**config.mk**
```make
export PLATFORM = asap7
export DESIGN_NAME = sync_debounce_edge
export DESIGN_NICKNAME = d
export VERILOG_FILES = /design/src/rtl/sync_debounce_edge.sv
export SDC_FILE = /design/constraint.sdc
export NUM_CORES = 1
export LEC_CHECK = 0
export CAP_MARGIN = 20
export CORE_AREA = 2 2 6.1 6.3
export CORNER = BC
export CTS_CLUSTER_DIAMETER = 20
export DETAILED_ROUTE_END_ITERATION = 10
export DIE_AREA = 0 0 8.1 8.3
export DONT_BUFFER_PORTS = 1
export MAX_ROUTING_LAYER = M5
export PLACE_DENSITY = 0.57
export SYNTH_ARGS = -nofsm -noshare
export SYNTH_HDL_FRONTEND = slang
export SYNTH_SLANG_ARGS = --single-unit
```
**constraint.sdc**
```tcl
# times in ps, capacitances in fF
create_clock -name CK -period 175 [get_ports CK]
set_clock_uncertainty 20 [all_clocks]
set_input_delay 8.75 -clock CK [delete_from_list [all_inputs] [get_ports CK]]
set_output_delay 8.75 -clock CK [all_outputs]
set_load 2 [all_outputs]
```
**src/rtl/sync_debounce_edge.sv**
```systemverilog
// sync_debounce_edge
// Conditions a raw asynchronous input for the downstream sticky set flop.
// The input passes through a two-flop synchroniser. A new level is accepted
// only after STABLE_CNT consecutive qualified samples agree. The block drives
// a registered debounced level, one-cycle RISE/FALL pulses and a BUSY flag.
module sync_debounce_edge #(
   parameter int STABLE_CNT = 4,
   parameter int CW         = 3
) (
   input  logic CK,
   input  logic RST,
   input  logic DIN,
   input  logic EN,
   output logic LVL,
   output logic RISE,
   output logic FALL,
   output logic BUSY
);

   typedef enum logic [1:0] {
      IDLE_LO = 2'd0,
      CHK_HI  = 2'd1,
      IDLE_HI = 2'd2,
      CHK_LO  = 2'd3
   } state_t;

   // Last count value before acceptance. The counter never passes it.
   localparam logic [CW-1:0] LAST = CW'(STABLE_CNT - 1);

   logic          r_s1;
   logic          r_s2;
   state_t        r_state;
   logic [CW-1:0] r_cnt;
   logic          r_lvl;
   logic          r_rise;
   logic          r_fall;
   logic          r_busy;

   state_t        w_state_nxt;
   logic [CW-1:0] w_cnt_nxt;
   logic          w_lvl_nxt;
   logic          w_rise_nxt;
   logic          w_fall_nxt;

   // Two-flop synchroniser. It keeps running while EN is low, so it holds
   // fresh data when qualification resumes.
   always_ff @(posedge CK) begin
      if (RST) begin
         r_s1 <= 1'b0;
         r_s2 <= 1'b0;
      end else begin
         r_s1 <= DIN;
         r_s2 <= r_s1;
      end
   end

   // Next-state and output decode. While EN is low, everything holds and the
   // pulses stay 0. Any disagreeing sample during a check returns the FSM to
   // idle, so a partial count is never carried forward.
   always_comb begin
      w_state_nxt = r_state;
      w_cnt_nxt   = r_cnt;
      w_lvl_nxt   = r_lvl;
      w_rise_nxt  = 1'b0;
      w_fall_nxt  = 1'b0;
      if (EN) begin
         case (r_state)
            IDLE_LO: begin
               if (r_s2) begin
                  w_state_nxt = CHK_HI;
                  w_cnt_nxt   = CW'(1);
               end
            end
            CHK_HI: begin
               if (!r_s2) begin
                  w_state_nxt = IDLE_LO;
                  w_cnt_nxt   = '0;
               end else if (r_cnt == LAST) begin
                  w_state_nxt = IDLE_HI;
                  w_cnt_nxt   = '0;
                  w_lvl_nxt   = 1'b1;
                  w_rise_nxt  = 1'b1;
               end else begin
                  w_cnt_nxt   = r_cnt + CW'(1);
               end
            end
            IDLE_HI: begin
               if (!r_s2) begin
                  w_state_nxt = CHK_LO;
                  w_cnt_nxt   = CW'(1);
               end
            end
            CHK_LO: begin
               if (r_s2) begin
                  w_state_nxt = IDLE_HI;
                  w_cnt_nxt   = '0;
               end else if (r_cnt == LAST) begin
                  w_state_nxt = IDLE_LO;
                  w_cnt_nxt   = '0;
                  w_lvl_nxt   = 1'b0;
                  w_fall_nxt  = 1'b1;
               end else begin
                  w_cnt_nxt   = r_cnt + CW'(1);
               end
            end
            default: begin
               w_state_nxt = IDLE_LO;
               w_cnt_nxt   = '0;
            end
         endcase
      end
   end

   // State register and registered outputs. BUSY is decoded from the next
   // state so that it lines up with the state it describes.
   always_ff @(posedge CK) begin
      if (RST) begin
         r_state <= IDLE_LO;
         r_cnt   <= '0;
         r_lvl   <= 1'b0;
         r_rise  <= 1'b0;
         r_fall  <= 1'b0;
         r_busy  <= 1'b0;
      end else begin
         r_state <= w_state_nxt;
         r_cnt   <= w_cnt_nxt;
         r_lvl   <= w_lvl_nxt;
         r_rise  <= w_rise_nxt;
         r_fall  <= w_fall_nxt;
         r_busy  <= (w_state_nxt == CHK_HI) || (w_state_nxt == CHK_LO);
      end
   end

   assign LVL  = r_lvl;
   assign RISE = r_rise;
   assign FALL = r_fall;
   assign BUSY = r_busy;

endmodule

```
==> results of run 1 <==
## cell type report
class | count | area, um2
fillers | 95 | 7.35
multi-input cells | 31 | 3.25
flip-flops and latches | 10 | 2.92
repair buffers | 14 | 1.05
well taps | 30 | 0.875
inverters | 9 | 0.408
clock buffers | 4 | 0.335
## stage by stage
stage | area, um2 | instances | hold slack, ps | setup slack [ps]
global placement | 7.63 | 82 | -15.9 | 20.2
detailed placement | 7.63 | 82 | -15.7 | 17.1
global route | 8.84 | 98 | 1.33 | 3.32
finish | 8.84 | 98 | -0.0312 | 8.75
floorplan | 6.69 | 51 | -16.5 | 16.6
CTS | 8.84 | 98 | 0.0383 | 9.69
## worst paths after layout
| path | from | end | slack [ps] | cells past startpoint |
|---|---|---|---|---|
| setup / recovery | r_state[1] | r_cnt[2] | 9 | 5 |
| hold / removal | EN | r_cnt[0] | -0.03 | 4 |
| setup reg to reg | r_state[1] | r_cnt[2] | 9 | 5 |
| hold reg to reg | r_s1 | r_s2 | 16 | 1 |
## per-layer routing
| layer | track usage | up-vias |
|---|---|---|
| M7 | - | - |
| M6 | - | 0 |
| M5 | 0.0131 | 0 |
| M4 | 0.0168 | 7 |
| M3 | 0.0487 | 17 |
| M2 | 0.0457 | 264 |
| M1 | - | 204 |
## cell families after synthesis
| logic type | synth area share |
|---|---|
| AOI/OAI and AO/OA | 0.153 |
| and+or+nand+nor | 0.309 |
| xor gates and xnor gates | 0.0240 |
| buffers and inverters | 0.0784 |
| DFF | 0.436 |
## cell usage after synthesis, types with 2 or more instances
cell type  instances
DFFHQNx1          10
INVx1              8
AND3x1             3
AND4x1             3
NAND2x1            3
AND2x2             2
AO21x1             2
AOI21x1            2
NOR2x1             2
OA211x2            2
OA21x2             2
OR2x2              2
## registers in the layout (all words and copies together), names as in the netlist
name	count
r_s2	1
RISE	1
LVL	1
FALL	1
r_cnt	3
BUSY	1
r_state	1
r_s1	1
## cells in the final DEF (no fill, tap or decap)
cell type,count
OA21x2,2
AND3x1,3
AND2x2,2
BUFx4f,1
AO21x1,2
XOR2x2,1
AND4x1,3
DFFHQNx1,10
OR2x2,2
AND4x2,1
BUFx3,2
AOI21x1,2
AOI211x1,1
OR5x1,1
OR3x4,1
NAND2x1,3
BUFx2,15
INVx2,1
OA211x2,2
NOR2x2,1
INVx1,8
NOR2x1,2
OR3x1,1
OR2x4,1
## power groups by stage
stage	registers, W	logic, W	clock network (W)
after global placement	0.0000915	0.00000749	0
after detailed placement	0.0000915	0.00000760	0
after floorplan	0.0000917	0.00000761	0
after global routing	0.0000886	0.0000150	0.0000720
final	0.0000887	0.0000143	0.0000691
after CTS	0.0000886	0.0000143	0.0000691
## repair_timing
item | 4_1_cts | 5_1_grt
hold buffers | 12 | 0
hold endpoints to repair | 10 | 0
gates resized for setup | 0 | 0
## worst max-delay path, stage by stage (launching register included)
cell,delay [ps]
DFFHQNx1,47
XOR2x2,34
NAND2x1,10
OR2x4,24
AOI211x1,10
BUFx2,15
==> impl_metrics.csv, run 1 <==
group,metric,value,unit
layout,drive_above_1_share,0.471,
power_and_ir_drop,power_density,19500,nW/um2
synth,synth_top_area_share,0.436,
timing,setup_viol,0,
floorplanning,die-area,67.2,um2
timing,fmax,6020,MHz
power_and_ir_drop,leakagePower,5.34,nW
detailed_routing,wl_m3,59,um
synth,yosysWarnings,1,
cts,clockRootBuffer,"BUFx2",
power_and_ir_drop,internal-power,0.000131,W
timing,layout_min_cycle_time,166,ps
cts,cts_tree,"built",
detailed_routing,drtIter0Drc,39,
status,failed_checks,"negative hold slack",
setup_path,crit_required,179,ps
timing,fin_crit_sh,0.950,
status,status,"complete, but fails checks",
timing,report.final.slew_viol_count,0,
synth,synth_seq_cells,10,
detailed_routing,routed_wl,123,um
detailed_routing,viasPerCell,5.02,
synth,ys_types,22,
setup_path,crit_type,"flip-flop to flip-flop",
detailed_routing,ant_nets,0,
floorplanning,die_width,8.10,um
power_and_ir_drop,ir_drop,4.23,mV
synth,ys.flop_type,"DFFHQNx1",
cts,clk_pin_slew,16,ps
setup_path,critPathMaxFanout,5,
power_and_ir_drop,p_seq_frac,0.515,
cts,cts_setup_buffers,0,
timing,worst_pin_slew,36.3,ps
power_and_ir_drop,pwr-share-clk,0.401,
timing,tns,0,ps
global_route,grt_max_degree,10,
synth,synth_nets,55,
cts,clk_path_buf_depth,2,
synth,synth_area,6.69,um2
synth,ys_async_sr_fraction,0,
timing,rsz0062_at_grt,"no",
global_route,grt_pass1_wl,212,um
detailed_routing,m2_length,48,um
detailed_routing,vias,492,
global_route,grt_pass1_vias,516,
timing,hold_viol_final,1,
detailed_routing,drc,0,
timing,relSlewSlack,0.887,
setup_path,start_kind,"flip-flop",
synth,yosysTopAreaCell,"DFFHQNx1",
layout,antenna_cells,0,
detailed_routing,firstDrtPassIters,2,
hold_path,hold_class,"input port to flip-flop",
layout,syn2layout_area_growth,32.0,%
setup_path,worstSetupEndpointType,"flip-flop",
floorplanning,initial_core_util,0.413,
setup_path,arrival,170,ps
power_and_ir_drop,swShare,0.238,
global_route,grtUsageTotal,0.0329,
cts,numCtsBuffers,3,
cts,cts.sinks,10,
layout,final_net_count,73,
detailed_routing,wl_per_cell,1.26,um
global_route,grt_overflow,0,
power_and_ir_drop,power_switching,0.0000409,W
synth,syn_avg_cell_area,0.131,um2
job,maxCapViolCount,0,
power_and_ir_drop,power,0.000172,W
floorplanning,die_y,8.30,um
floorplanning,ios,8,
detailed_routing,m4_wirelength,12,um
synth,synth.area.top_cells,"DFFHQNx1 44%, INVx1 5.2%, AND4x1 4.6%",
place,hpwl,91.3,um
timing,timing.hold.ws,-0.0312,ps
layout,utilization,0.546,
synth,syn_inst,51,
place,portBuffers,0,
cts,clk_latency,30,ps
cts,cts-htree-levels,1,
place,gp_congestion,0.560,
power_and_ir_drop,power_frac_comb,0.083,
floorplanning,num_rows,15,
detailed_routing,routed.top_layer,"M5",
synth,ys_seq_area_frac,0.436,
floorplanning,coreArea,16.2,um2
Note: power is estimated with default switching activity, not from simulation.
==> inputs of run 2 (changes only) <==
Settings changed: ABC_AREA from default to 1, PLACE_DENSITY 0.57 to 0.64, SLEW_MARGIN from default to 20.
==> run 2 against run 1 <==
  * The flow now finishes without violations
  * Register-to-register slack gained 5 ps
  * Non-clock buffer count grew 2
  * Power shrank 6.8%
  * First-iteration DRC count shrank 95%
  * Fmax grew 3.3%
  * Sequential power grew 0.8%
  * Sequential cell count is the same
  * Die area is the same
  * Largest cell class unchanged
  * Largest power group unchanged
==> impl_metrics.csv, run 2 <==
group,metric,value,unit
timing,fin_crit_sh,0.919,
timing,rsz0062_at_grt,"no",
status,status,"finished clean",
layout,mostFrequentLayoutCell,"BUFx2",
detailed_routing,routed_wl,111,um
layout,final_net_count,83,
layout,antenna_cells,0,
place,portBuffers,0,
detailed_routing,viasPerCell,4.43,
floorplanning,die-area,67.2,um2
detailed_routing,m4_wirelength,13,um
cts,cts_setup_buffers,0,
layout,seq_area,2.92,um2
global_route,grt_overflow,0,
cts,ctsResizeCount,0,
synth,syn_avg_cell_area,0.131,um2
global_route,grtUsageTotal,0.0317,
timing,timing.hold.ws,0.888,ps
timing,fmax,6220,MHz
floorplanning,initial_core_util,0.486,
synth,synthAdderAreaFrac,0,
timing,report.final.slew_viol_count,0,
synth,synth_seq_cells,10,
synth,ys_types,17,
place,placed_cells,90,
cts,cts-htree-levels,1,
synth,ys_async_sr_fraction,0,
layout,regMostFlops,"r_cnt",
timing,layout_min_cycle_time,161,ps
detailed_routing,m2_length,44,um
cts,cts.sinks,10,
synth,synth-compound-area-share,0.167,
timing,hold_viol_final,0,
setup_path,arrival,163,ps
synth,synth_xor_area_frac,0.0444,
floorplanning,num_rows,15,
cts,cts_tree,"built",
layout,final_cell_count_no_fill,107,
hold_path,hold_class,"input port to flip-flop",
synth,synth-simple-area-share,0.304,
synth,ys.flop_type,"DFFHQNx1",
timing,worst_pin_slew,52.2,ps
detailed_routing,drtIter0Drc,2,
cts,clk_latency,29,ps
layout,syn2layout_area_growth,25.4,%
place,gp_congestion,0.558,
timing,tns,0,ps
cts,clockRootBuffer,"BUFx2",
synth,yosysMostFrequentCell,"DFFHQNx1",
cts,cts_hold_buf,14,
synth,synth_comb_area_leader,"simple AND/OR/NAND/NOR gates",
layout,fillers,86,
detailed_routing,wl_per_cell,1.04,um
setup_path,r2r.worst_path.cells,5,
synth,synth.area.top_cells,"DFFHQNx1 37%, NOR2x2 9.3%, NOR2x1 7.8%",
timing,layout_setup_ws,14.1,ps
global_route,grt_pass1_wl,198,um
layout,largest_reg_flops,3,
synth,synth_nets,64,
cts,clk_path_buf_depth,2,
setup_path,crit_required,177,ps
power_and_ir_drop,ir_drop,4.00,mV
global_route,grt_max_degree,7,
layout,drive_above_1_share,0.390,
setup_path,crit_type,"flip-flop to flip-flop",
synth,synth_area,7.87,um2
detailed_routing,firstDrtPassIters,2,
setup_path,r2r_slack,14,ps
layout,final_cell_mix,"17 x BUFx2, 10 x DFFHQNx1, 9 x INVx1, 7 x NOR2x1",
layout,fin_area,9.87,um2
synth,synth_common_cells,"10 x DFFHQNx1, 9 x INVx1, 7 x NOR2x1",
hold_path,whs_path_depth,5,
timing,relSlewSlack,0.837,
synth,ys_seq_area_frac,0.370,
timing,setup_viol,0,
power_and_ir_drop,power_density,16300,nW/um2
place,hpwl,90.8,um
place,preCtsSetupSlack,17.1,ps
place,postPlaceCellArea,8.63,um2
setup_path,critPathMaxFanout,6,
synth,syn_inst,60,
synth,synth_top_area_share,0.370,
global_route,grt_pass1_vias,481,
floorplanning,die_width,8.10,um
floorplanning,die_y,8.30,um
detailed_routing,drc,0,
cts,numCtsBuffers,3,
floorplanning,ios,8,
setup_path,worstSetupEndpointType,"flip-flop",
synth,yosysTopAreaCell,"DFFHQNx1",
detailed_routing,vias,474,
synth,yosysWarnings,1,
setup_path,start_kind,"flip-flop",
power_and_ir_drop,leakagePower,5.53,nW
layout,multiInputGateArea,4.05,um2
detailed_routing,ant_nets,0,
cts,clk_pin_slew,14,ps
detailed_routing,wl_m3,45,um
job,maxCapViolCount,0,
floorplanning,coreArea,16.2,um2
## run 2: changes by cell type in the layout (fill, tap and decap cells not counted), moves of 3 or more
cell	delta
INVx3	+3
AOI21x1	+3
NOR2x1	+5
NOR2x2	+4
OAI21x1	+4
## run 2: power breakdown
part           total [W]  switching, W  internal, W
clock          0.0000518     0.0000287    0.0000231
combinational  0.0000193     0.0000102   0.00000901
sequential     0.0000894    0.00000175    0.0000876
total           0.000160     0.0000407     0.000120
## run 2: cell families after synthesis
group | after synthesis
buffers and inverters | 14
AND/OR/NAND/NOR | 23
flip-flops | 10
XOR/XNOR | 2
AO/OA/AOI/OAI | 11
## run 2: per-layer routing
metal,vias up,part of all wire,global-route usage
M1,212,-,-
M2,240,0.40,0.0442
M3,15,0.41,0.0413
M4,7,0.12,0.0174
M5,0,0.063,0.0187
M6,0,0,-
M7,-,0,-
## run 2: layout make-up
class                   count  area share
repair buffers             16       0.121
flip-flops and latches     10       0.295
multi-input cells          36       0.411
well taps                  30      0.0886
inverters                  12      0.0620
clock buffers               3      0.0222
## run 2: worst max-delay path, stage by stage, from the launching register on
cell	delay, ps
DFFHQNx1	58
XOR2x1	26
NAND2x1	12
BUFx2	16
AOI21x1	8
BUFx2	13
## run 2: metrics by stage
stage                     total power (W)   util
after floorplan                  0.000103      -
final                            0.000160  0.610
after detailed placement         0.000104  0.533
after global placement           0.000104  0.533
after CTS                        0.000161  0.610
after global routing             0.000165  0.610
## run 2: worst paths after layout
check                           startpoint        to
worst max-delay path            r_state[1]  r_cnt[0]
worst min-delay path                    EN  r_cnt[2]
worst max register to register  r_state[1]  r_cnt[0]
worst min register to register    r_cnt[2]  r_cnt[2]
